### src/rtl/key_conditioner.sv
// Pushbutton front end: 2-flop sync, debounce, press/release pulses per key.
// Define KEY_AUTOREPEAT_EN to build the held-key auto-repeat timer.

module key_chan #(
    parameter int DEBOUNCE_CYCLES = 1_000_000,
    parameter int REPEAT_DELAY    = 25_000_000,
    parameter int REPEAT_RATE     = 5_000_000
) (
    input  logic clk_i,
    input  logic rst_ni,
    input  logic key_ni,
    output logic level_o,
    output logic press_o,
    output logic release_o,
    output logic repeat_o
);
    localparam int             CW       = $clog2(DEBOUNCE_CYCLES + 1);
    localparam logic [CW-1:0]  CNT_LAST = CW'(DEBOUNCE_CYCLES - 1);

    typedef enum logic [2:0] {IDLE, ARM, HELD, RPT, DISARM} state_e;

    state_e        state_q, state_d;
    logic          sync1_q, s_q;
    logic [CW-1:0] cnt_q, cnt_d;
    logic          level_q, level_d, press_q, press_d;
    logic          release_q, release_d, repeat_q, repeat_d;
    logic          deb, diff, cnt_hit, tmr_hit, back_rpt;

    // deb is the debounced "pressed" state; s_q is active-low
    assign deb     = (state_q == HELD) || (state_q == RPT) || (state_q == DISARM);
    assign diff    = (~s_q) != deb;
    assign cnt_hit = diff && (cnt_q == CNT_LAST);

`ifdef KEY_AUTOREPEAT_EN
    localparam int RMAX = (REPEAT_DELAY > REPEAT_RATE) ? REPEAT_DELAY : REPEAT_RATE;
    localparam int TW   = $clog2(RMAX + 1);
    localparam logic [TW-1:0] RD_T = TW'(REPEAT_DELAY);
    localparam logic [TW-1:0] RR_T = TW'(REPEAT_RATE);

    logic [TW-1:0] tmr_q, tmr_d, tmr_inc, tmr_tgt;
    logic          from_rpt_q, from_rpt_d;

    assign tmr_inc  = (tmr_q == '1) ? tmr_q : tmr_q + TW'(1);
    assign tmr_tgt  = ((state_q == RPT) || (state_q == DISARM && from_rpt_q)) ? RR_T : RD_T;
    assign tmr_hit  = tmr_inc >= tmr_tgt;
    assign back_rpt = from_rpt_q;

    // Timer keeps running through DISARM but parks at its target there,
    // so a bounce back into HELD/RPT fires the overdue repeat at once.
    always_comb begin
        tmr_d      = tmr_inc;
        from_rpt_d = from_rpt_q;
        if (state_q == IDLE || state_q == ARM || repeat_d)
            tmr_d = '0;
        else if (state_q == DISARM && tmr_hit)
            tmr_d = tmr_tgt;
        if (state_q == HELD)
            from_rpt_d = 1'b0;
        else if (state_q == RPT)
            from_rpt_d = 1'b1;
    end

    always_ff @(posedge clk_i) begin
        if (!rst_ni) begin
            tmr_q      <= '0;
            from_rpt_q <= 1'b0;
        end else begin
            tmr_q      <= tmr_d;
            from_rpt_q <= from_rpt_d;
        end
    end
`else
    localparam int rpt_unused = REPEAT_DELAY + REPEAT_RATE;
    assign tmr_hit  = 1'b0;
    assign back_rpt = 1'b0;
`endif

    always_comb begin
        state_d   = state_q;
        cnt_d     = '0;
        press_d   = 1'b0;
        release_d = 1'b0;
        repeat_d  = 1'b0;
        if (diff && !cnt_hit)
            cnt_d = cnt_q + CW'(1);
        case (state_q)
            IDLE, ARM: begin
                if (!diff)
                    state_d = IDLE;
                else if (cnt_hit) begin
                    state_d = HELD;
                    press_d = 1'b1;
                end else
                    state_d = ARM;
            end
            HELD, RPT: begin
                if (diff) begin
                    if (cnt_hit) begin
                        state_d   = IDLE;
                        release_d = 1'b1;
                    end else
                        state_d = DISARM;
                end else if (tmr_hit) begin
                    state_d  = RPT;
                    repeat_d = 1'b1;
                end
            end
            DISARM: begin
                if (!diff)
                    state_d = back_rpt ? RPT : HELD;
                else if (cnt_hit) begin
                    state_d   = IDLE;
                    release_d = 1'b1;
                end
            end
            default: state_d = IDLE;
        endcase
        level_d = (state_d == HELD) || (state_d == RPT) || (state_d == DISARM);
    end

    always_ff @(posedge clk_i) begin
        if (!rst_ni) begin
            sync1_q   <= 1'b1;
            s_q       <= 1'b1;
            state_q   <= IDLE;
            cnt_q     <= '0;
            level_q   <= 1'b0;
            press_q   <= 1'b0;
            release_q <= 1'b0;
            repeat_q  <= 1'b0;
        end else begin
            sync1_q   <= key_ni;
            s_q       <= sync1_q;
            state_q   <= state_d;
            cnt_q     <= cnt_d;
            level_q   <= level_d;
            press_q   <= press_d;
            release_q <= release_d;
            repeat_q  <= repeat_d;
        end
    end

    assign level_o   = level_q;
    assign press_o   = press_q;
    assign release_o = release_q;
    assign repeat_o  = repeat_q;
endmodule

module key_conditioner #(
    parameter int NKEYS           = 4,
    parameter int DEBOUNCE_CYCLES = 1_000_000,
    parameter int REPEAT_DELAY    = 25_000_000,
    parameter int REPEAT_RATE     = 5_000_000
) (
    input  logic             clk50,
    input  logic             reset,
    input  logic [NKEYS-1:0] key_n,
    output logic [NKEYS-1:0] key_level,
    output logic [NKEYS-1:0] key_press,
    output logic [NKEYS-1:0] key_release,
    output logic [NKEYS-1:0] key_repeat
);
    for (genvar g = 0; g < NKEYS; g++) begin : g_key
        key_chan #(
            .DEBOUNCE_CYCLES (DEBOUNCE_CYCLES),
            .REPEAT_DELAY    (REPEAT_DELAY),
            .REPEAT_RATE     (REPEAT_RATE)
        ) u_chan (
            .clk_i     (clk50),
            .rst_ni    (reset),
            .key_ni    (key_n[g]),
            .level_o   (key_level[g]),
            .press_o   (key_press[g]),
            .release_o (key_release[g]),
            .repeat_o  (key_repeat[g])
        );
    end
endmodule

### config.mk
export PLATFORM = ihp-sg13g2
export DESIGN_NAME = key_conditioner
export DESIGN_NICKNAME = d
export VERILOG_FILES = /design/src/rtl/key_conditioner.sv
export SDC_FILE = /design/constraint.sdc
export NUM_CORES = 1
export LEC_CHECK = 0
export BUFFER_PORTS_ARGS = -buffer_cell sg13g2_buf_4
export CAP_MARGIN = 20
export CORE_ASPECT_RATIO = 0.75
export CORE_MARGIN = 18
export CORE_UTILIZATION = 40
export CTS_CLUSTER_DIAMETER = 100
export DETAILED_ROUTE_END_ITERATION = 8
export GPL_ROUTABILITY_DRIVEN = 0
export PLACE_DENSITY = 0.64
export SLEW_MARGIN = 20
export SYNTH_ARGS = -nofsm -noshare
export SYNTH_HDL_FRONTEND = slang
export SYNTH_SLANG_ARGS = --single-unit
### constraint.sdc
create_clock -name clk50 -period 1.25 [get_ports clk50]
set_input_delay 0.1875 -clock clk50 [delete_from_list [all_inputs] [get_ports clk50]]
set_output_delay 0.1875 -clock clk50 [all_outputs]
set_load 0.005 [all_outputs]
Word level (Yosys, flattened, before mapping)
Index checks and enable logic that the tools add are counted.
{ "word_totals": {"register_bits": 112, "output_inout_bits": 16, "elab_cells": 164} }
{ "op_classes": {"addsub": 4, "n_eq_ne": 36, "mux": 36, "bitwise": 4, "reduce_logical": 56} }
{ "op_table": {"columns": ["cell", "n"], "rows": [
  ["$add A20 B1 Y20 const B", 4],
  ["$eq A20 B20 Y1 const B", 4],
  ["$mux W3", 20],
  ["$eq A3 B2 Y1 const B", 16],
  ["$pmux W3 S3", 4],
  ["$eq A3 B3 Y1 const B", 8],
  ["$reduce_and A2 Y1", 12],
  ["$logic_or A1 B1 Y1", 16],
  ["$reduce_or A2 Y1", 8],
  ["$eq A3 B1 Y1 const B", 4],
  ["$logic_not A3 Y1", 4],
  ["$reduce_or A3 Y1", 4],
  ["$logic_and A1 B1 Y1", 8],
  ["$mux W1", 8],
  ["$mux W2", 4],
  ["$logic_not A1 Y1", 4],
  ["$ne A1 B1 Y1", 4],
  ["$not A1 Y1", 4]
]} }

Logic depth before layout (Yosys ltp)
Gate-level depths: netlist of run 1.
{ "logic_depth": {"word_depth": 11, "depth_mapped": 8} }

Modules after synthesis
Synthesis of run 1 repeated with hierarchy kept, for this count alone.
{ "hier_totals": {"hier_cells": 507, "area_unflattened_um2": 9614.5} }
{ "modules_own_cells": {"columns": ["module", "n_inst", "cells_each", "area_per_inst_um2"], "rows": [
  ["key_chan (g_key[0].u_chan ...)", 3, 126, 2373.2],
  ["key_chan (g_key[3].u_chan)", 1, 129, 2494.8]
]} }

Worst setup path before layout of run 1
OpenSTA, ideal clock, no wires.
{ "synth_path": {"path_type": "register -> register", "from": "register g_key[2].u_chan.cnt_q[0]", "to": "register g_key[2].u_chan.cnt_q[19]", "setup_ps": 120, "arrival_ps": 1064, "required_ps": 1130, "slack_ps": 66, "stages_incl_launch_ff": 7, "path_buffers": 1, "synth_period_minus_slack_ps": 1184, "path_cell_list": "dfrbpq_1 > buf_8 > nand4_1 > nor4_2 > nand4_1 > xor2_1 > nor2_2"} }
{ "synth_via": {"elab_chain_len": 5} }
{ "synth_rtl": {"columns": ["item", "line", "source"], "rows": [
  ["start: declaration", "24", "logic [CW-1:0] cnt_q, cnt_d;"],
  ["start signal: assignment", "135", "cnt_q <= cnt_d;"],
  ["parallel branches: the longest is 5 deep, another holds $add A20 B1 Y20", null, null]
]} }
Parallel ways; which one is timed is not known.
A chain may end at the register's enable or synchronous reset.

Worst setup path after layout of run 1
{ "layout_path": {"from": "register g_key[1].u_chan.cnt_q[6]", "to": "register g_key[1].u_chan.cnt_q[13]"} }
{ "layout_via": {"elab_chain_len": 5} }
{ "layout_rtl": {"columns": ["item", "line"], "rows": [
  ["start: declaration", "24"],
  ["start signal: assignment", "135"],
  ["parallel branches: the longest is 5 deep, another holds $add A20 B1 Y20", null]
]} }
Parallel ways; which one is timed is not known.

==> results.md, run 1 <==
- Final Hold Viols: 0
- Antenna viol nets, final: 0
- Core Area: 0.0236 mm²
- Num CTS Buffers: 17
- Grt total ovfl: 0
- R2R Setup Slk: 0.07 ns
- P_leak: 796 nW
- Comb pwr share: 0.014
- Critical Path Max Stage Delay: 0.31 ns
- Port Buffers: 17
- R2R Path Start: g_key[1].u_chan.cnt_q[6]
- Die area: 0.0365 mm²
- Starting Density: 0.406
- Final hold slack: 0.0560 ns
- Path type of the worst setup path: register to register
- CTS tree: built
- Vias in the first global route: 3,753
- Fin crit period: 1.18 ns
- First-pass GRT wire length: 21,400 µm
- Wire length on Metal2: 7150 µm
- GRT Resource Usage Total: 0.0502
- CP max FO: 4
- Sequential Power Share: 0.618
- 1st-pass router iterations: 4
- Cell variety after synth: 30
- Reg clk slew, reported paths: 0.03 ns
- Initial antenna violation count: 0
- Cell with the largest stage delay on the worst path: nor4_1
- Largest net degree at the start of global routing: 17
- Hold Crit Start: key_n[1]
- Status: complete, but fails checks
- Fmax: 848 MHz
- Cell Area, Placed: 0.0107 mm²
- Filler cells: 1,334
- Residual DRC: 0
- Clock tree buffer depth: 2
- Failing checks: max-fanout violations
- Internal: 6.79 mW
- Ys Warns: 1
- Slew headroom: 0.880
- Synth Instances: 522
- Sequential fraction of the synthesis area: 0.573
- WP data arrival: 1.36 ns
- DP HPWL: 9490 µm
- Die X-Extent: 215 µm
- Worst IR Drop VDD: 0.00646 V
- CP Cell Sequence: nand3_1 > nor4_1 > nand3_1 > xor2_1 > nor2_1
- Worst slew pin tran: 0.302 ns
- Iteration-0 DRC Markers: 130
- FP Rows: 35
- Setup violators final: 0
- Cell at the root of the clock tree: buf_8
- Storage cell area: 0.00549 mm²
- Worst hold endpoint: g_key[1].u_chan.sync1_q
- Most frequent cells in the layout: tiehi (112), dfrbpq_1 (108), nor2_1 (97), xor2_1 (43), buf_1 (41)
- Htree depth: 4
- Clock sink count: 112
- Vias: 3,570
- Clock latency on the worst-skew pair: 0.30 ns
- Layout net count: 706
- FF-to-FF End: g_key[1].u_chan.cnt_q[13]
- Post-synthesis register bit count: 112
- Worst path most repeated cell: nand3_1
- DR WL Metal3: 5510 µm
- N_taps: 0
- Routed vias/inst: 5.11
- Avg WL per Cell: 18.4 µm
- Max Cap Viol: 0
- Cell area after layout: 0.0117 mm²
- Ratio of cells with drive above 1 in the final layout: 0.110
- Fin crit share: 0.944
- Sw Ratio: 0.134
- Startpoint class of the critical path: register
- Final Max Tran Viols: 0
- Clock share of power: 0.368
- Setup crit end kind: register
- Worst EP required: 1.43 ns
- Max-fanout violation count: 1
- Clk_skew: 0.0128 ns
- Vert. Die Dim: 170 µm
- Psw: 1.06 mW
- Unrepaired setup endpoints after global routing: yes
- Ports: 22
- Routed WL: 12,900 µm
- Worst hold stages: 2
- Synthesis-to-layout area growth: 22.7%
- Post-synthesis cell area: 0.00957 mm²
- P per Cell Area: 669 mW/mm²
- Hold crit path type: input pin to register
- Diodes inserted: 0
- DR WL Metal4: 199 µm
- Syn avg cell area: 18.3 µm²
- Worst reg2reg path depth: 5
- Multi-input logic area: 0.00374 mm²
- Commonest non-fill, non-tap cell in the layout: tiehi
- Cts hold-fix bufs: 0
[worst max-delay path by stage]
stage                                         from                        end  slack, ns  depth (start not counted)
after floorplan           g_key[2].u_chan.cnt_q[0]  g_key[2].u_chan.cnt_q[19]       0.07                          6
after global placement    g_key[2].u_chan.cnt_q[3]  g_key[2].u_chan.cnt_q[16]       0.04                          7
after detailed placement  g_key[2].u_chan.cnt_q[3]  g_key[2].u_chan.cnt_q[15]       0.03                          7
after CTS                 g_key[2].u_chan.cnt_q[3]  g_key[2].u_chan.cnt_q[15]       0.01                          7
after global routing      g_key[1].u_chan.cnt_q[6]  g_key[1].u_chan.cnt_q[13]      -0.04                          5
final                     g_key[1].u_chan.cnt_q[6]  g_key[1].u_chan.cnt_q[13]       0.07                          5
[cell families (layout without fill, tap and decap cells)]
group                  Yosys count  count (layout)  share of synthesized area
AND/OR/NAND/NOR                261             261                      0.241
flip-flops                     112             112                      0.573
XOR/XNOR                        80              80                      0.121
buffers and inverters           53             115                     0.0436
AO/OA/AOI/OAI                    9               9                    0.00910
multiplexers                     5               5                    0.00948
other                            2             116                    0.00152
[synthesized netlist by cell type, drive strengths merged]
| cell type | count | area share |
|---|---|---|
| or2 | 1 | 0.00095 |
| a221oi | 1 | 0.0015 |
| o21ai | 4 | 0.0038 |
| or3 | 1 | 0.0013 |
| nand2 | 28 | 0.021 |
| dfrbpq | 112 | 0.57 |
| nor3 | 16 | 0.015 |
| inv | 16 | 0.0091 |
| mux2 | 5 | 0.0095 |
| nand4 | 20 | 0.023 |
| nand2b | 14 | 0.013 |
| xnor2 | 37 | 0.056 |
| tielo | 1 | 0.00076 |
| nor2b | 12 | 0.011 |
| and4 | 9 | 0.014 |
| and2 | 6 | 0.0057 |
| nand3b | 2 | 0.0027 |
| nor4 | 19 | 0.024 |
| nand3 | 28 | 0.027 |
| tiehi | 1 | 0.00076 |
| buf | 37 | 0.035 |
| and3 | 5 | 0.0066 |
| a21oi | 4 | 0.0038 |
| nor2 | 100 | 0.076 |
| xor2 | 43 | 0.065 |
[critical path: cells and delay by family, from the launching register on]
family	cells	cell delay (ns)
xor+xnor	1	0.12
simple gates	4	0.73
flops	1	0.22
[registers in the layout, summed over array words and instances (netlist names)]
register,flops
g_key.u_chan.s_q,4
g_key.u_chan.level_o,4
g_key.u_chan.sync1_q,4
g_key.u_chan.cnt_q,80
g_key.u_chan.release_o,4
g_key.u_chan.press_o,4
g_key.u_chan.state_q,12
[final cells by class]
| cell class | count | share of cell area |
|---|---|---|
| clock buffer | 17 | 0.0638 |
| inverter | 16 | 0.00742 |
| timing repair buffer | 82 | 0.0711 |
| sequential | 112 | 0.468 |
| multi-input combinational | 355 | 0.318 |
| tie | 116 | 0.0717 |
[what timing repair did]
| action | in CTS | in global routing |
|---|---|---|
| endpoints found under the setup margin | 0 | 84 |
| endpoints found under the hold margin | 0 | 0 |
| resized for setup | 0 | 33 |
| setup buffers | 0 | 18 |
[routing by layer]
metal,vias up,track usage,share of wire
Metal5,-,0,0
Metal4,0,0,0.015
Metal3,38,0.0803,0.43
Metal2,1490,0.125,0.56
Metal1,2042,-,-
[stage by stage]
stage	setup slack [ns]	power, mW	utilization	cells	TNS, ns
2_1_floorplan	0.0657	4.97	-	636	0
4_1_cts	0.0123	7.91	0.486	680	0
3_5_place_dp	0.0314	5.00	0.455	663	0
3_3_place_gp	0.0387	4.99	0.455	663	0
6_report	0.0702	7.85	0.498	698	0
5_1_grt	-0.0413	8.07	0.498	698	-0.157
[power groups by stage]
stage,sequential [mW],combinational [mW],clock [mW]
finish,4.85,0.106,2.89
detailed placement,4.90,0.0974,0
global route,4.85,0.123,3.09
floorplan,4.90,0.0741,0
global placement,4.90,0.0962,0
CTS,4.85,0.0977,2.96
Note: power is estimated with default switching activity, not from simulation.
==> run 2, diff against run 1 <==
BUFFER_PORTS_ARGS = -buffer_cell sg13g2_buf_2   (was -buffer_cell sg13g2_buf_4)
==> run 2 against run 1 <==
- the flow still finishes with violations (max-fanout violations)
- maximum frequency decreased by 1.5%
- die area stayed put
- largest power group unchanged
- sequential share of layout area up 0.63 points
- critical path type unchanged
- core utilization is 0.66 points lower
- global-route usage is 0.070 points lower
- critical path depth rose by 1
- setup slack worse by 0.018 ns
- first-iteration DRC count up 25%
- clock skew is 0.0051 ns higher
- clock power hardly changed
- critical endpoint is now g_key[1].u_chan.cnt_q[17]
==> results.md, run 2 (synthesized netlist as in run 1, its figures left out) <==
- Path type of the worst setup path: register to register
- Setup violators final: 0
- Worst hold stages: 2
- Hold crit path type: input pin to register
- Max-fanout violation count: 1
- Die area: 0.0365 mm²
- Clk_skew: 0.0179 ns
- CP max FO: 5
- CTS tree: built
- Cell Area, Placed: 0.0106 mm²
- Leading registers by flop count: g_key.u_chan.cnt_q (80), g_key.u_chan.state_q (12)
- Status: complete, but fails checks
- Multi-input logic area: 0.00370 mm²
- Most Used Layer, Global Route: Metal2
- Worst reg2reg path depth: 6
- Setup crit end kind: register
- Iteration-0 DRC Markers: 163
- 1st-pass router iterations: 4
- Number of placed instances with taps included: 660
- Non-filler cells in the finished layout: 699
- Ratio of cells with drive above 1 in the final layout: 0.0987
- Internal: 6.79 mW
- Diodes inserted: 0
- Vias: 3,624
- Synthesis-to-layout area growth: 21.1%
- Cell at the root of the clock tree: buf_8
- Vert. Die Dim: 170 µm
- Clock tree buffer depth: 2
- Largest register FFs: 80
- DP HPWL: 9410 µm
- Core Area: 0.0236 mm²
- Sequential Power Share: 0.620
- Worst IR Drop VDD: 0.00730 V
- Psw: 1.04 mW
- P_leak: 806 nW
- Largest net degree at the start of global routing: 17
- Setup TNS: 0 ns
- Unrepaired setup endpoints after global routing: yes
- Num CTS Buffers: 17
- Grt total ovfl: 0
- Grt Metal4 use: 0
- Reg clk slew, reported paths: 0.03 ns
- Clock latency on the worst-skew pair: 0.30 ns
- Worst EP required: 1.42 ns
- Comb pwr share: 0.013
- Fin crit period: 1.20 ns
- WP data arrival: 1.37 ns
- Metal3 Use GR: 0.0812
- Top reg by flops: g_key.u_chan.cnt_q
- Cts hold-fix bufs: 0
- Storage cell area: 0.00549 mm²
- Starting Density: 0.406
- Commonest non-fill, non-tap cell in the layout: tiehi
- Vias in the first global route: 3,768
- Most frequent cells in the layout: tiehi (112), dfrbpq_1 (108), nor2_1 (98), buf_1 (46), xor2_1 (43)
- Clock sink count: 112
- Initial antenna violation count: 0
- Ports: 22
- Final Hold Viols: 0
- Final core utilization: 0.492
- Routed WL: 13,000 µm
- Failing checks: max-fanout violations
- Worst slew pin tran: 0.259 ns
- Htree depth: 4
- Cell area after layout: 0.0116 mm²
- Layout net count: 707
- FP Rows: 35
- Fmax: 835 MHz
- Critical Path Max Stage Delay: 0.28 ns
- First-pass GRT wire length: 21,400 µm
- Max Cap Viol: 0
- P per Cell Area: 676 mW/mm²
- Clock share of power: 0.367
- CP Cell Sequence: nand4_1 > nor4_2 > buf_1 > nand3_1 > xor2_1 > nor2_1
- GRT Resource Usage Total: 0.0495
- Antenna viol nets, final: 0
- Cell with the largest stage delay on the worst path: nor4_2
- Dpl ws: 0.00485 ns
- Port Buffers: 17
- N_taps: 0
- Routed vias/inst: 5.18
- Slew headroom: 0.897
- Sw Ratio: 0.133
- Avg WL per Cell: 18.6 µm
- Filler cells: 1,319
- Final WS setup: 0.0521 ns
- Residual DRC: 0
- Final Max Tran Viols: 0
- GR Util Metal2: 0.121
- Fin crit share: 0.958
- Die X-Extent: 215 µm
- Startpoint class of the critical path: register
run 2: stage by stage:
stage | power [mW] | hold WS [ns]
4_1_cts | 7.89 | 0.0307
2_1_floorplan | 4.97 | 0.253
6_report | 7.83 | 0.0516
3_5_place_dp | 4.99 | 0.261
3_3_place_gp | 4.99 | 0.258
5_1_grt | 8.03 | 0.0272
run 2: worst max-delay path: cells and delay by family, from the launching register on:
| family | cells | cell delay (ns) |
|---|---|---|
| xor gates and xnor gates | 1 | 0.12 |
| DFF | 1 | 0.23 |
| buffers and inverters | 1 | 0.13 |
| and+or+nand+nor | 4 | 0.61 |
run 2: power by group through the flow:
stage / clock (mW) / combinational [mW] / sequential [mW]
detailed placement: 0 / 0.0922 / 4.90
global route: 3.06 / 0.119 / 4.85
CTS: 2.94 / 0.0925 / 4.85
finish: 2.88 / 0.102 / 4.85
floorplan: 0 / 0.0741 / 4.90
global placement: 0 / 0.0912 / 4.90
run 2: worst paths after layout:
| path | start | to | slack, ns |
|---|---|---|---|
| worst min register to register | g_key[1].u_chan.sync1_q | g_key[1].u_chan.s_q | 0.27 |
| worst max-delay path | g_key[1].u_chan.cnt_q[11] | g_key[1].u_chan.cnt_q[17] | 0.05 |
| worst max register to register | g_key[1].u_chan.cnt_q[11] | g_key[1].u_chan.cnt_q[17] | 0.05 |
| worst min-delay path | key_n[3] | g_key[3].u_chan.sync1_q | 0.05 |
run 2: per-layer routing:
| layer | vias up | wire [µm] |
|---|---|---|
| Metal1 | 2041 | - |
| Metal4 | 0 | 276 |
| Metal5 | - | 0 |
| Metal3 | 51 | 5600 |
| Metal2 | 1532 | 7100 |
run 2: final cells by class:
cell class / count / area share
Inverter: 16 / 0.00752
Clock buffer: 17 / 0.0647
Tie cell: 116 / 0.0727
Multi-Input combinational cell: 355 / 0.319
Timing Repair Buffer: 83 / 0.0615
Sequential cell: 112 / 0.474
run 2: repair_timing:
action,in CTS,in global routing
resized for setup,0,24
setup buffers,0,22
pin swaps,0,20
endpoints found under the setup margin,5,86
==> run 3, diff against run 2 <==
PLACE_DENSITY = 0.61   (was 0.64)
==> run 3 against run 2 <==
- the run still ends with max-fanout violations unresolved
- combinational power is essentially flat
- global-route usage barely moved
- maximum frequency grew 0.39%
- register-to-register slack about the same
==> results.md, run 3 (synthesized netlist as in run 1, its figures left out) <==
- Status: complete, but fails checks
- Failing checks: max-fanout violations
- Internal: 6.79 mW
- Clock share of power: 0.367
- Synthesis-to-layout area growth: 23.0%
- N_taps: 0
- Routed WL: 13,200 µm
- Max Cap Viol: 0
- Dpl ws: -0.0170 ns
- Wire length on Metal2: 7250 µm
- Final core utilization: 0.500
- Vias in the first global route: 3,762
- Ratio of cells with drive above 1 in the final layout: 0.124
- Cell at the root of the clock tree: buf_8
- Total Power: 7.83 mW
- DR WL Metal4: 199 µm
- Commonest non-fill, non-tap cell in the layout: tiehi
- Routed vias/inst: 5.18
- Cell area after layout: 0.0118 mm²
- Vert. Die Dim: 170 µm
- Startpoint class of the critical path: register
- Most frequent cells in the layout: tiehi (112), dfrbpq_1 (102), nor2_1 (93), buf_1 (55), xor2_1 (43)
- Fmax: 838 MHz
- First-pass GRT wire length: 21,500 µm
- Leading registers by flop count: g_key.u_chan.cnt_q (80), g_key.u_chan.state_q (12)
- Die area: 0.0365 mm²
- Residual DRC: 0
- Clock tree buffer depth: 2
- WP data arrival: 1.37 ns
- Final Max Tran Viols: 0
- Sw Ratio: 0.133
- Path type of the worst setup path: register to register
- Antenna viol nets, final: 0
- Final WS setup: 0.0568 ns
- Psw: 1.04 mW
- Htree depth: 4
- Largest net degree at the start of global routing: 17
- Cts hold-fix bufs: 0
- Initial antenna violation count: 0
- Core Area: 0.0236 mm²
- DR WL Metal3: 5790 µm
- CP max FO: 3
- P per Cell Area: 665 mW/mm²
- GRT Resource Usage Total: 0.0497
- Diodes inserted: 0
- Vias: 3,684
- Setup crit end kind: register
- Final Hold Viols: 0
- Setup violators final: 0
- Clk_skew: 0.00261 ns
- Clock latency on the worst-skew pair: 0.29 ns
- Starting Density: 0.406
- Num CTS Buffers: 17
- Die X-Extent: 215 µm
- Port Buffers: 17
- Max-fanout violation count: 1
- Comb pwr share: 0.013
- 1st-pass router iterations: 4
- Clock sink count: 112
- Largest register FFs: 80
- Unrepaired setup endpoints after global routing: yes
- P_leak: 792 nW
- DP HPWL: 9550 µm
- Slew headroom: 0.909
- Worst slew pin tran: 0.228 ns
- CTS tree: built
- Grt total ovfl: 0
- Fin crit period: 1.19 ns
- Fin crit share: 0.955
- Sequential Power Share: 0.620
- Worst IR Drop VDD: 0.0206 V
- Layout net count: 719
- Hold crit path type: input pin to register
- FP Rows: 35
- Top reg by flops: g_key.u_chan.cnt_q
- Reg clk slew, reported paths: 0.03 ns
- Ports: 22
- Worst EP required: 1.43 ns
- Cell Area, Placed: 0.0106 mm²
- Iteration-0 DRC Markers: 120
- Avg WL per Cell: 18.6 µm
==> run 3: power by group through the flow <==
stage	registers (mW)	clock network (mW)	logic [mW]
after detailed placement	4.90	0	0.0899
after floorplan	4.90	0	0.0741
after CTS	4.85	2.95	0.0917
after global placement	4.90	0	0.0888
after global routing	4.85	3.06	0.119
final	4.86	2.88	0.101
==> run 3: area by class of cell <==
type	instances	area, µm²
Clock buffer	17	749
Fill cell	1343	11800
Inverter	16	87.1
Multi-Input combinational cell	355	3770
Sequential cell	112	5500
Tie cell	116	842
Timing Repair Buffer	95	816
==> run 3: per-layer routing <==
layer   GRT usage  share of wire
Metal4          0          0.015
Metal5          0              0
Metal2      0.119           0.55
Metal3     0.0829           0.44
==> run 3: final timing paths <==
check                           depth (start not counted)  slack (ns)                     start                       end
worst max-delay path                                   11        0.06  g_key[0].u_chan.cnt_q[3]  g_key[0].u_chan.cnt_q[4]
worst min-delay path                                    2        0.05                  key_n[3]   g_key[3].u_chan.sync1_q
worst max register to register                         11        0.06  g_key[0].u_chan.cnt_q[3]  g_key[0].u_chan.cnt_q[4]
worst min register to register                          1        0.27   g_key[3].u_chan.sync1_q       g_key[3].u_chan.s_q
==> run 3: repair_timing <==
action / CTS / global route
setup buffers: 3 / 32
resized for setup: 6 / 36
pin swaps: 2 / 25
endpoints found under the setup margin: 34 / 87
==> run 3: critical path, stage by stage, from the launching register on <==
cell and delay [ns]:
dfrbpq_2 0.19, and4_1 0.20, buf_1 0.09, buf_1 0.07
buf_1 0.07, buf_1 0.06, buf_1 0.06, buf_1 0.07
buf_1 0.07, buf_1 0.07, xnor2_1 0.08, nor2_1 0.04
==> run 3: stage by stage <==
stage               setup TNS [ns]  cells  hold slack [ns]
floorplan                        0    636            0.253
global placement                 0    659            0.264
detailed placement          -0.121    659            0.267
CTS                       -0.00356    679           0.0360
global route                -0.624    711           0.0321
finish                           0    711           0.0518
